--- config.mk ---
export PLATFORM = ihp-sg13g2
export DESIGN_NAME = itcm_auto_load_ctrl
export DESIGN_NICKNAME = d
export VERILOG_FILES = /design/src/rtl/itcm_auto_load_ctrl.sv
export SDC_FILE = /design/constraint.sdc
export NUM_CORES = 1
export LEC_CHECK = 0
export BUFFER_PORTS_ARGS = -buffer_cell sg13g2_buf_2
export CORE_ASPECT_RATIO = 1.25
export CORE_MARGIN = 24
export CORE_UTILIZATION = 45
export CTS_CLUSTER_SIZE = 8
export DETAILED_ROUTE_END_ITERATION = 7
export PLACE_DENSITY = 0.85
export RECOVER_POWER = 50
export SYNTH_ARGS = -nofsm -noshare
export SYNTH_HDL_FRONTEND = slang
export SYNTH_SLANG_ARGS = --single-unit
--- constraint.sdc ---
create_clock -name cpu_clk -period 3.1 [get_ports cpu_clk]
set_clock_uncertainty 0.2 [all_clocks]
set_input_delay 0.31 -clock cpu_clk [delete_from_list [all_inputs] [get_ports cpu_clk]]
set_output_delay 0.31 -clock cpu_clk [all_outputs]
set_load 0.005 [all_outputs]
--- src/rtl/itcm_auto_load_ctrl.sv ---
// itcm_auto_load_ctrl: copies LOAD_WORDS words from the load bus into ITCM after load_start.
// Optional XOR checksum check is enabled by defining KRV_ITCM_LOAD_CSUM_EN.
module itcm_auto_load_ctrl #(
  parameter int ADDR_WIDTH = 32,
  parameter int DATA_WIDTH = 32,
  parameter int LOAD_WORDS = 1024,
  parameter logic [ADDR_WIDTH-1:0] SRC_BASE  = '0,
  parameter logic [ADDR_WIDTH-1:0] ITCM_BASE = '0
) (
  input  logic                  cpu_clk,
  input  logic                  cpu_rstn,
  input  logic                  load_start,
  output logic                  itcm_auto_load,
  output logic                  load_done,
  output logic                  ld_req,
  output logic [ADDR_WIDTH-1:0] ld_addr,
  input  logic                  ld_ack,
  input  logic [DATA_WIDTH-1:0] ld_rdata,
  input  logic                  ld_rvalid,
  output logic                  itcm_wr_en,
  output logic [ADDR_WIDTH-1:0] itcm_wr_addr,
  output logic [DATA_WIDTH-1:0] itcm_wr_data
`ifdef KRV_ITCM_LOAD_CSUM_EN
  ,
  input  logic [DATA_WIDTH-1:0] exp_csum,
  output logic                  load_err
`endif
);
  localparam int CW = $clog2(LOAD_WORDS + 1);
  typedef enum logic [2:0] {IDLE, REQ, WAIT, WRITE, DONE} state_e;
  state_e state_q, state_d;
  logic [CW-1:0] cnt_q, cnt_d;
  logic [DATA_WIDTH-1:0] data_q, data_d;
  logic start, last;
  assign start = load_start && (state_q == IDLE || state_q == DONE);
  assign last  = cnt_q == CW'(LOAD_WORDS - 1);
  always_ff @(posedge cpu_clk or negedge cpu_rstn) begin
    if (!cpu_rstn) begin
      state_q <= IDLE;
      cnt_q   <= '0;
      data_q  <= '0;
    end else begin
      state_q <= state_d;
      cnt_q   <= cnt_d;
      data_q  <= data_d;
    end
  end
  always_comb begin
    state_d = state_q;
    cnt_d   = cnt_q;
    data_d  = data_q;
    unique case (state_q)
      IDLE, DONE: begin
        state_d = start ? REQ : state_q;
        cnt_d   = start ? '0 : cnt_q;
      end
      REQ: begin
        state_d = !ld_ack ? REQ : ld_rvalid ? WRITE : WAIT;
        data_d  = (ld_ack && ld_rvalid) ? ld_rdata : data_q;
      end
      WAIT: begin
        state_d = ld_rvalid ? WRITE : WAIT;
        data_d  = ld_rvalid ? ld_rdata : data_q;
      end
      WRITE: begin
        state_d = last ? DONE : REQ;
        cnt_d   = cnt_q + CW'(1);
      end
      default: state_d = IDLE;
    endcase
  end
  // Address outputs read as zero outside their owning state so reset clears them immediately.
  always_comb begin
    itcm_auto_load = state_q == REQ || state_q == WAIT || state_q == WRITE;
    load_done      = state_q == DONE;
    ld_req         = state_q == REQ;
    ld_addr        = (state_q == REQ) ? SRC_BASE + (ADDR_WIDTH'(cnt_q) << 2) : '0;
    itcm_wr_en     = state_q == WRITE;
    itcm_wr_addr   = (state_q == WRITE) ? ITCM_BASE + (ADDR_WIDTH'(cnt_q) << 2) : '0;
    itcm_wr_data   = (state_q == WRITE) ? data_q : '0;
  end
`ifdef KRV_ITCM_LOAD_CSUM_EN
  logic [DATA_WIDTH-1:0] acc_q, acc_d;
  logic err_q, err_d;
  always_ff @(posedge cpu_clk or negedge cpu_rstn) begin
    if (!cpu_rstn) begin
      acc_q <= '0;
      err_q <= 1'b0;
    end else begin
      acc_q <= acc_d;
      err_q <= err_d;
    end
  end
  // The final word is folded in on the same edge that enters DONE.
  always_comb begin
    acc_d = start ? '0 : (state_q == WRITE) ? acc_q ^ data_q : acc_q;
    err_d = start ? 1'b0 : (state_q == WRITE && last) ? ((acc_q ^ data_q) != exp_csum) : err_q;
  end
  assign load_err = err_q;
`endif
endmodule

# ---- Word level (Yosys, flattened, before mapping)
# Cells that the tools add are included.
dict set report totals {
  reg_bits 46
  in_bits 37
  word_cells 36
}
dict set report classes {
  mux 13
  reduce_logical 11
  add_sub_neg 1
  n_eq_ne 8
}
# operator n
set op_table {}
lappend op_table {{32-bit two-way mux} 3}
lappend op_table {{32-bit case mux with 2 select lines} 1}
lappend op_table {{13-bit two-way mux} 2}
lappend op_table {{11-bit case mux with 2 select lines} 1}
lappend op_table {{3-bit case mux with 4 select lines} 1}
lappend op_table {{11-bit by 1-bit adder with 11-bit output, second input constant} 1}
lappend op_table {{11-bit by 10-bit equality test with 1-bit output, second input constant} 1}
lappend op_table {{11-bit two-way mux} 1}
lappend op_table {{3-bit two-way mux} 3}
lappend op_table {{3-bit by 2-bit equality test with 1-bit output, second input constant} 2}
lappend op_table {{2-bit != test, second input constant} 2}
lappend op_table {{2-bit nonzero test} 2}
lappend op_table {{3-bit by 1-bit equality test with 1-bit output, second input constant} 1}
lappend op_table {{3-bit equality test, second input constant} 1}
lappend op_table {{3-bit logical NOT} 1}
lappend op_table {{1-bit logical OR} 3}
lappend op_table {{3-bit AND reduction} 1}
lappend op_table {{1-bit logical AND} 2}
lappend op_table {{2-bit by 1-bit != test with 1-bit output, second input constant} 1}
lappend op_table {{2-bit AND reduction} 1}
lappend op_table {{2-bit OR reduction} 1}
lappend op_table {{1-bit two-way mux} 1}

# ---- Depth between registers and ports, before layout
# Gate-level depths: netlist (run 1).
dict set report depth {
  word_depth 5
  depth_mapped 6
  ltp_nobuf 4
}

# ---- Worst setup path before layout (run 1)
# Ideal clock, no wire load.
dict set report synth_timing {
  kind {flip-flop to output port}
  start {register state_q[1]}
  end {output itcm_wr_data[22]}
  arrival_ns 0.713
  slack_ns 1.877
  required_ns 2.590
  stages_incl_launch_ff 6
  cell_sequence {dfrbpq_1 > nand3b_1 > buf_4 > inv_4 > buf_1 > and2_1}
}
dict set report synth_between {
  elab_chain_cells 2
}
# element line_no
set synth_lines {}
lappend synth_lines {{start, declared} 31} ;# state_e state_q, state_d;
lappend synth_lines {{start signal, assigned} 43} ;# state_q <= state_d;
lappend synth_lines {{3-bit by 2-bit equality test with 1-bit output} -}
lappend synth_lines {{net itcm_wr_en} 20} ;# output logic itcm_wr_en,
lappend synth_lines {{32-bit two-way mux} 80} ;# itcm_wr_data = (state_q == WRITE) ? data_q : '0;
lappend synth_lines {{end, declared} 22} ;# output logic [DATA_WIDTH-1:0] itcm_wr_data
# The timed path passes the listed nets, and every way through them passes these cells.

# ---- Final worst setup path (run 1)
dict set report layout_timing {
  start {register state_q[1]}
  end {output itcm_wr_data[30]}
}
dict set report layout_between {
  elab_chain_cells 2
}
# element line_no
set layout_lines {}
lappend layout_lines {{3-bit by 2-bit equality test with 1-bit output} 80}
lappend layout_lines {{32-bit two-way mux} 80}
# No other way between the ends.

==> results of run 1 <==
flip-flops by register name, summed over array words and instances (netlist names):
signal and flops:
data_q 32, state_q 3, cnt_q 11
stage by stage:
step | hold WS [ps] | utilization (%)
floorplan | 68.2 | -
global placement | 82.5 | 53.8
detailed placement | 105 | 53.8
CTS | 52.8 | 55.3
global route | 38.5 | 55.0
finish | 68.3 | 55.0
synth_stat cells (all sizes together):
library cell	instances
o21ai	15
buf	56
a21o	1
nand3	8
nand4	2
nand3b	5
a21oi	8
nand2b	2
a22oi	3
nor2	8
nor2b	3
mux2	33
xnor2	1
tielo	1
or3	1
dfrbpq	46
nand2	3
and2	52
and4	2
inv	7
worst register-to-register path, delay by kind of cell (launching register included):
| family | cells | stage delay [ps] |
|---|---|---|
| compound gates | 1 | 100 |
| buf+inv | 2 | 480 |
| flops | 1 | 240 |
| mux | 1 | 220 |
| simple gates | 2 | 320 |
layout make-up:
cell class | instances | area (um2) | area share (%)
flip-flops and latches | 46 | 2250 | 41.6
multi-input cells | 147 | 1670 | 30.8
repair buffers | 117 | 1010 | 18.7
tie cells | 42 | 305 | 5.63
clock buffers | 9 | 131 | 2.41
inverters | 7 | 38.1 | 0.704
clock inverters | 2 | 10.9 | 0.201
power by group through the flow:
stage	logic, mW	registers, mW	clock network [mW]
global route	0.653	1.26	0.266
finish	0.587	1.23	0.232
global placement	0.577	1.24	0
floorplan	0.449	1.21	0
detailed placement	0.597	1.25	0
CTS	0.599	1.24	0.241
kinds of logic (layout without fill, tap and decap cells):
family / count (synthesis) / in the layout / synth area share, %
XOR/XNOR: 1 / 1 / 0.319
other: 1 / 42 / 0.160
buffers and inverters: 63 / 135 / 13.4
AND/OR/NAND/NOR: 86 / 86 / 17.7
multiplexers: 33 / 33 / 13.2
flip-flops: 46 / 46 / 49.6
AO/OA/AOI/OAI: 27 / 27 / 5.71
routing by layer:
metal | track usage (%) | share of wire (%) | up-vias
Metal5 | 0 | 0 | -
Metal4 | 0 | 0.68 | 0
Metal3 | 8.74 | 40 | 16
Metal2 | 17.5 | 59 | 822
Metal1 | - | - | 1026
final timing paths:
| path | end | depth (start not counted) | from |
|---|---|---|---|
| worst max-delay path | itcm_wr_data[30] | 8 | state_q[1]$_DFFE_PN0P_ |
| worst min register to register | state_q[1]$_DFFE_PN0P_ | 1 | state_q[2]$_DFFE_PN0P_ |
| worst max register to register | data_q[8]$_DFFE_PN0P_ | 6 | state_q[1]$_DFFE_PN0P_ |
| worst min-delay path | data_q[29]$_DFFE_PN0P_ | 2 | ld_rdata[29] |
| max in group asynchronous | data_q[30]$_DFFE_PN0P_ | 4 | cpu_rstn |
| min in group asynchronous | data_q[15]$_DFFE_PN0P_ | 1 | cpu_rstn |
==> results.tsv, run 1 <==
stage	metric	value	unit
power	p_total	2.05	mW
synth	yosysWarnings	1	
synth	yosys.area.top_type_share	49.6	%
synth	synth_top_area_cell	dfrbpq_1	
timing	fin_ws	989	ps
setup_path	r2r_slack	1440	ps
clocking	cts_tree	done	
power	power_frac_seq	60.1	%
clocking	postCtsSetupBuffers	0	
place	place_inst	359	
hold_path	hp-class	in2reg	
synth	synth_area_leaders	dfrbpq_1, mux2_1, and2_1, buf_1, buf_16	
floorplanning	row_count	29	
clocking	cts_sinks	46	
power	clockPowerShare	11.3	%
timing	finalSetupTns	0	ps
flow_run	cap_violations	0	
power	switching_share	23.6	%
floorplanning	core_region_area	9840	um2
floorplanning	die-height	160	um
global_route	grt_first_pass_wirelength	15000	um
place	portBuffers	94	
timing	setup_viol	0	
layout	layout-drive-gt1-share	27.0	%
layout	mostFrequentLayoutCells	buf_2, and2_1, dfrbpq_1	
global_route	grt_pass1_vias	2047	
layout	syn2layout_area_growth	19.2	%
setup_path	cp.arrival	1600	ps
setup_path	crit_family	buffers and inverters	
layout	num_antenna_cells	0	
routing	drt-metal2-wl	6080	um
setup_path	crit_buf_inv	6	
floorplanning	tapCellCount	0	
timing	fmax	0.474	GHz
timing	max_slew_margin	91.2	%
setup_path	path_class	reg2out	
layout	n_fill_cell	529	
layout	fin_area	5420	um2
routing	ant_nets	0	
floorplanning	die_area	22100	um2
floorplanning	start_util	46.2	%
setup_path	cpPeakStageDelay	260	ps
setup_path	cp-end-kind	output port	
timing	worst_pin_slew	221	ps
power	p_sw	485	uW
run_status	run_status	finished clean	
place	gp_congestion	0.550	
setup_path	slowest_stage	dfrbpq_1	
setup_path	path_cells	nand3b_1, inv_1, buf_1, buf_1, buf_1, buf_1, and2_1, buf_2	
setup_path	cp_max_fo	8	
routing	routedWlPerCell	27.7	um
layout	fin_cells	370	
timing	finalHoldViolCount	0	
layout	layout_commonest_cell	buf_2	
synth	synth_cell_type_count	27	
global_route	grt_start_max_net_pins	9	
synth	ys_ff_latch	46	
timing	grt_setup_unrepaired	false	
clocking	htreeDepth	3	
floorplanning	ios	137	
power	pwr-share-comb	28.6	%
setup_path	cpMostUsedCell	buf_1	
routing	viasPerCell	5.04	
layout	fin_nets	407	
place	dp_hpwl	8710	um
routing	wl_metal4	70	um
global_route	grt_overflow	0	
power	internal_power	1.57	mW
clocking	cts_root_buf	buf_4	
synth	synth.avg_cell_area	17.7	um2
clocking	ctsHoldBuffers	0	
timing	period_needed	2110	ps
floorplanning	die_w	138	um
place	pre_cts_slack	1290	ps
timing	fanout_violations	0	
synth	synth_area	4540	um2
synth	yosysSeqAreaShare	49.6	%
clocking	cts_buffers	9	
timing	slew_viol_final	0	
power	power.leakage	310	nW
clocking	post_cts_resized	0	
power	p_per_area	379	nW/um2
timing	fin_crit_sh	68.1	%
global_route	antenna_found_initial	0	
routing	drc	0	
routing	wirelength	10200	um
routing	first_iter_violations	105	
power	peakVddDrop	2430	uV
setup_path	required	2590	ps
routing	vias	1864	
global_route	grt_usage	6.29	%
clocking	clk_latency	230	ps
setup_path	worst_setup_path_start_kind	flop	
routing	first_pass_iters	4	
place	placed_area	5300	um2
clocking	cts.clk_slew.worst_paths	50	ps
synth	syn_inst	257	
clocking	cts_buffer_depth	2	
routing	wl_metal3	4090	um
Power figures use the tool's default switching activity.
==> inputs of run 2 (changes only) <==
==> constraint.sdc (replaced) <==
create_clock -name cpu_clk -period 2.1 [get_ports cpu_clk]
set_clock_uncertainty 0.2 [all_clocks]
set_input_delay 0.21 -clock cpu_clk [delete_from_list [all_inputs] [get_ports cpu_clk]]
set_output_delay 0.21 -clock cpu_clk [all_outputs]
set_load 0.005 [all_outputs]
==> run 2 against run 1 <==
Against the previous run:
- power grew 51%
- critical path depth shrank 2
- via count grew 13%
- first-iteration DRC count grew 50%
- count of clock-buffer cells in the layout is the same
- clock power grew 48%
- sequential cell count is the same
- register-to-register slack lost 860 ps
- sequential share of layout area shrank 4.1 points
- die area is the same
- largest cell class unchanged
- highest routed layer unchanged
==> results.tsv, run 2 (same netlist as run 1, synthesis figures left out) <==
stage	metric	value	unit	change
run_status	run_status	finished clean		
setup_path	cp_max_fo	8		unchanged
global_route	grt_start_max_net_pins	9		unchanged
routing	viasPerCell	5.13		+1.9%
clocking	cts_sinks	46		unchanged
clocking	cts_buffers	9		unchanged
floorplanning	die_area	22100	um2	unchanged
timing	finalHoldViolCount	0		unchanged
routing	wirelength	11500	um	+12%
timing	grt_setup_unrepaired	false		
floorplanning	row_count	29		unchanged
routing	maxUsedRoutingLayer	Metal4		
layout	layout-drive-gt1-share	23.5	%	-3.6 points
power	peakVddDrop	3650	uV	+51%
layout	top_regs	data_q: 32 flops, cnt_q: 11 flops, state_q: 3 flops		
layout	num_antenna_cells	0		unchanged
timing	slew_viol_final	0		unchanged
floorplanning	start_util	46.2	%	unchanged
global_route	grt_usage	7.09	%	+0.80 points
place	dp_hpwl	8750	um	+0.40%
power	p_per_area	516	nW/um2	+36%
global_route	grt_pass1_vias	2221		+8.5%
routing	vias	2099		+13%
setup_path	slowest_stage	dfrbpq_1		
clocking	cts_root_buf	buf_4		
setup_path	path_class	reg2out		
setup_path	crit_family	buffers and inverters		
routing	routedWlPerCell	28.1	um	+1.6%
timing	fanout_violations	0		unchanged
setup_path	path_cells	nand3b_1, inv_4, buf_1, buf_1, and2_1, buf_2		
layout	mostFrequentLayoutCells	buf_2, and2_1, dfrbpq_1		
flow_run	cap_violations	0		unchanged
power	power.leakage	281	nW	-9.4%
timing	fmax	0.582	GHz	
global_route	antenna_found_initial	0		unchanged
clocking	post_cts_resized	0		unchanged
timing	fin_crit_sh	81.8	%	
setup_path	cpPeakStageDelay	260	ps	about the same
routing	drt-metal2-wl	6880	um	+13%
layout	syn2layout_area_growth	32.1	%	
place	gp_congestion	0.558		+1.4%
layout	layout_commonest_cell	buf_2		
layout	fin_util	61.0	%	+6.0 points
timing	whs	12.6	ps	-55.8 ps
place	place_inst	364		+1.4%
setup_path	crit_buf_inv	4		-2
hold_path	hp-class	in2reg		
routing	first_iter_violations	157		+50%
routing	drc	0		unchanged
timing	finalSetupTns	0	ps	unchanged
timing	max_slew_margin	90.5	%	-0.75 points
setup_path	cp.arrival	1310	ps	-290 ps
floorplanning	tapCellCount	0		unchanged
setup_path	cp-end-kind	output port		
place	portBuffers	94		unchanged
layout	fin_nets	446		+9.6%
clocking	clk_latency	230	ps	about the same
routing	wl_metal3	4380	um	+7.1%
routing	first_pass_iters	4		unchanged
routing	wl_metal4	241	um	+240%
clocking	htreeDepth	3		unchanged
timing	period_needed	1720	ps	
global_route	grt_first_pass_wirelength	16900	um	+13%
floorplanning	ios	137		unchanged
timing	worst_pin_slew	239	ps	+18.9 ps
setup_path	worst_setup_path_start_kind	flop		
layout	fin_cells	409		+11%
floorplanning	die-height	160	um	unchanged
floorplanning	die_w	138	um	unchanged
setup_path	cpMostUsedCell	buf_1		
floorplanning	core_region_area	9840	um2	unchanged
setup_path	r2r_slack	580	ps	-860 ps
power	p_total	3.10	mW	+51%
clocking	cts_buffer_depth	2		unchanged
routing	ant_nets	0		unchanged
layout	top_register	data_q		
setup_path	required	1690	ps	-900 ps
clocking	cts.clk_slew.worst_paths	50	ps	about the same
global_route	grt_overflow	0		unchanged
clocking	cts_tree	done		
timing	setup_viol	0		unchanged
layout	largest_register_ffs	32		unchanged
run 2: metal layers:
layer	vias up	track usage [%]
Metal5	-	0
Metal2	952	20.1
Metal3	37	9.47
Metal4	0	0.145
Metal1	1110	-
run 2: timing repair:
item / 4_1_cts / 5_1_grt
setup buffers: 0 / 0
hold buffers: 34 / 0
hold endpoints to repair: 36 / 0
run 2: area by class of cell:
cell class | count | area [um2]
fill | 520 | 3840
sequential | 46 | 2250
multi-input combinational | 147 | 1670
timing repair buffer | 156 | 1590
tie | 42 | 305
clock buffer | 9 | 131
inverter | 7 | 43.5
clock inverter | 2 | 10.9
run 2: final timing paths:
kind / startpoint / endpoint / cells after the start
max: state_q[1]$_DFFE_PN0P_ / itcm_wr_data[31] / 6
max in group asynchronous: cpu_rstn / cnt_q[5]$_DFFE_PN0P_ / 4
max reg2reg: state_q[1]$_DFFE_PN0P_ / data_q[28]$_DFFE_PN0P_ / 5
min reg2reg: cnt_q[10]$_DFFE_PN0P_ / state_q[2]$_DFFE_PN0P_ / 1
min in group asynchronous: cpu_rstn / data_q[10]$_DFFE_PN0P_ / 2
min: load_start / state_q[2]$_DFFE_PN0P_ / 3
run 2: worst register-to-register path: stages, from the launching register on:
cell	delay, ps
dfrbpq_1	240
nand3b_1	150
a21oi_1	120
and2_1	200
buf_1	260
mux2_1	220
run 2: per-stage QoR:
step,setup WS [ps],area (um2)
global placement,663,5330
detailed placement,602,5330
floorplan,959,4840
finish,383,6000
CTS,354,6030
global route,244,6000
run 2: power by group:
| part | switching [mW] | internal [mW] |
|---|---|---|
| logic | 0.405 | 0.518 |
| clock network | 0.183 | 0.160 |
| registers | 0.159 | 1.67 |
==> inputs of run 3 (changes only) <==
--- a/config.mk
+++ b/config.mk
@@ -8,7 +8,7 @@
 export BUFFER_PORTS_ARGS = -buffer_cell sg13g2_buf_2
 export CORE_ASPECT_RATIO = 1.25
 export CORE_MARGIN = 24
-export CORE_UTILIZATION = 45
+export CORE_UTILIZATION = 43
 export CTS_CLUSTER_SIZE = 8
 export DETAILED_ROUTE_END_ITERATION = 7
 export PLACE_DENSITY = 0.85
==> constraint.sdc (replaced) <==
create_clock -name cpu_clk -period 1.48 [get_ports cpu_clk]
set_clock_uncertainty 0.2 [all_clocks]
set_input_delay 0.148 -clock cpu_clk [delete_from_list [all_inputs] [get_ports cpu_clk]]
set_output_delay 0.148 -clock cpu_clk [all_outputs]
set_load 0.005 [all_outputs]
==> run 3 against run 2 <==
Against the previous run:
- utilization is 0.094 points higher
- count of clock-buffer cells in the layout stayed put
- global-route usage is 0.23 points lower
- die area is 3.1% higher
- register-to-register slack worse by 420 ps
==> results.tsv, run 3 (same netlist as run 1, synthesis figures left out) <==
stage	metric	value	unit	change
run_status	run_status	finished clean		
timing	fanout_violations	0		unchanged
timing	setup_viol	0		unchanged
power	power.leakage	294	nW	+5.0%
global_route	grt_overflow	0		unchanged
hold_path	worstHoldEndpoint	state_q[0]$_DFFE_PN0P_		
setup_path	worst_setup_path_start_kind	input port		
power	peakVddDrop	4830	uV	+32%
layout	n_fill_cell	507		-2.5%
layout	layout-drive-gt1-share	29.4	%	+5.9 points
place	gp_congestion	0.551		-1.2%
layout	num_antenna_cells	0		unchanged
global_route	grt_first_pass_wirelength	16700	um	-1.3%
setup_path	required	1390	ps	-300 ps
timing	max_slew_margin	91.1	%	+0.65 points
setup_path	crit_buf_inv	4		unchanged
floorplanning	die_w	140	um	+1.5%
clocking	cts_root_buf	buf_4		
floorplanning	core_region_area	10100	um2	+2.1%
global_route	grt_usage	6.86	%	-0.23 points
layout	mostFrequentLayoutCells	buf_2, and2_1, dfrbpq_1		
layout	seq_area	2260	um2	+0.24%
routing	drc	0		unchanged
floorplanning	die-height	163	um	+1.6%
setup_path	r2r.worst_path.cells	6		+1
layout	top_regs	data_q: 32 flops, cnt_q: 11 flops, state_q: 3 flops		
setup_path	slowest_stage	dlygate4sd3_1		
hold_path	hp-class	in2reg		
setup_path	path_cells	dlygate4sd3_1, buf_1, nand3b_1, a21oi_1, and2_1, buf_4, buf_4, mux2_1		
layout	top_register	data_q		
routing	first_iter_violations	132		-16%
clocking	htreeDepth	3		unchanged
timing	fin_ws	60.5	ps	-322 ps
setup_path	r2r_slack	160	ps	-420 ps
timing	slew_viol_final	0		unchanged
setup_path	crit_family	buffers and inverters		
timing	grt_setup_unrepaired	true		
layout	multiInputGateArea	1680	um2	+0.65%
setup_path	cp.depth	8		+2
setup_path	cpPeakStageDelay	350	ps	+90 ps
timing	worst_pin_slew	223	ps	-16.2 ps
timing	fin_crit_sh	95.9	%	
setup_path	cp-end-kind	flop		
power	p_per_area	734	nW/um2	+42%
routing	first_pass_iters	4		unchanged
flow_run	cap_violations	0		unchanged
routing	ant_nets	0		unchanged
hold_path	worstHoldPathCells	5		+2
floorplanning	tapCellCount	0		unchanged
place	dp_hpwl	8660	um	-0.97%
setup_path	cpMostUsedCell	buf_4		
timing	period_needed	1420	ps	
timing	finalSetupTns	0	ps	unchanged
hold_path	hold_start	ld_rvalid		
setup_path	cp_max_fo	8		unchanged
global_route	grt_pass1_vias	2185		-1.6%
clocking	cts_tree	done		
timing	fmax	0.704	GHz	
setup_path	path_class	in2reg		
layout	layout_commonest_cell	buf_2		
place	pre_cts_slack	97.6	ps	-505 ps
clocking	clk_latency	230	ps	about the same
layout	fin_nets	452		+1.3%
place	portBuffers	94		unchanged
floorplanning	start_util	45.2	%	-0.97 points
clocking	cts_sinks	46		unchanged
floorplanning	die_area	22800	um2	+3.1%
setup_path	cp.arrival	1330	ps	+20 ps
layout	syn2layout_area_growth	35.2	%	
global_route	grt_start_max_net_pins	9		unchanged
timing	finalHoldViolCount	0		unchanged
setup_path	r2r-start	state_q[1]$_DFFE_PN0P_		
clocking	cts.clk_slew.worst_paths	50	ps	about the same
routing	routedWlPerCell	27.3	um	-2.8%
routing	viasPerCell	5.00		-2.6%
clocking	cts_buffer_depth	2		unchanged
floorplanning	ios	137		unchanged
routing	wirelength	11300	um	-1.4%
routing	vias	2075		-1.1%
setup_path	reg2reg_to	data_q[14]$_DFFE_PN0P_		
global_route	antenna_found_initial	0		unchanged
floorplanning	row_count	29		unchanged
layout	largest_register_ffs	32		unchanged
clocking	cts_buffers	9		unchanged
## run 3: how the worst max path moves through the flow
stage / end / startpoint
floorplan: data_q[0]$_DFFE_PN0P_ / state_q[1]$_DFFE_PN0P_
global placement: data_q[25]$_DFFE_PN0P_ / state_q[1]$_DFFE_PN0P_
detailed placement: data_q[22]$_DFFE_PN0P_ / state_q[0]$_DFFE_PN0P_
CTS: ld_addr[3] / state_q[0]$_DFFE_PN0P_
global route: itcm_wr_addr[2] / state_q[1]$_DFFE_PN0P_
finish: data_q[14]$_DFFE_PN0P_ / ld_ack
## run 3: layer usage
| layer | routed length (um) | track usage, % |
|---|---|---|
| Metal2 | 6710 | 18.7 |
| Metal3 | 4450 | 9.71 |
| Metal4 | 177 | 0.123 |
| Metal5 | 5 | 0 |
## run 3: tightest hold or removal path, cell delays in order
cell	delay, ps
buf_2	60
nor2_1	40
a21oi_1	50
nor2b_1	40
o21ai_1	90
## run 3: timing repair
| item | 4_1_cts | 5_1_grt |
|---|---|---|
| hold buffers | 35 | 0 |
| setup buffers | 2 | 2 |
| pin swaps | 1 | 0 |
| endpoints found under the hold margin | 39 | 0 |
| setup endpoints to repair | 48 | 71 |
| gates resized for setup | 3 | 17 |
## run 3: final cells by class
cell class | instances | share of cell area [%]
clock buffers | 9 | 2.13
clock inverters | 2 | 0.177
inverters | 7 | 0.709
multi-input cells | 147 | 27.3
flip-flops and latches | 46 | 36.8
tie cells | 42 | 4.96
repair buffers | 162 | 27.9
## run 3: where the power goes
part | switching (mW) | internal, mW | total [mW]
clock | 0.264 | 0.227 | 0.491
sequential | 0.217 | 2.38 | 2.59
combinational | 0.589 | 0.831 | 1.42
## run 3: stage by stage
stage | area [um2] | hold slack (ps) | cells | power, mW | utilization, %
2_1_floorplan | 4840 | 45.0 | 298 | 3.47 | -
3_3_place_gp | 5360 | 81.0 | 365 | 3.83 | 53.3
3_5_place_dp | 5360 | 96.6 | 365 | 3.88 | 53.3
4_1_cts | 6100 | 37.2 | 413 | 4.46 | 60.7
5_1_grt | 6140 | 73.5 | 415 | 4.76 | 61.1
6_report | 6140 | 61.0 | 415 | 4.51 | 61.1
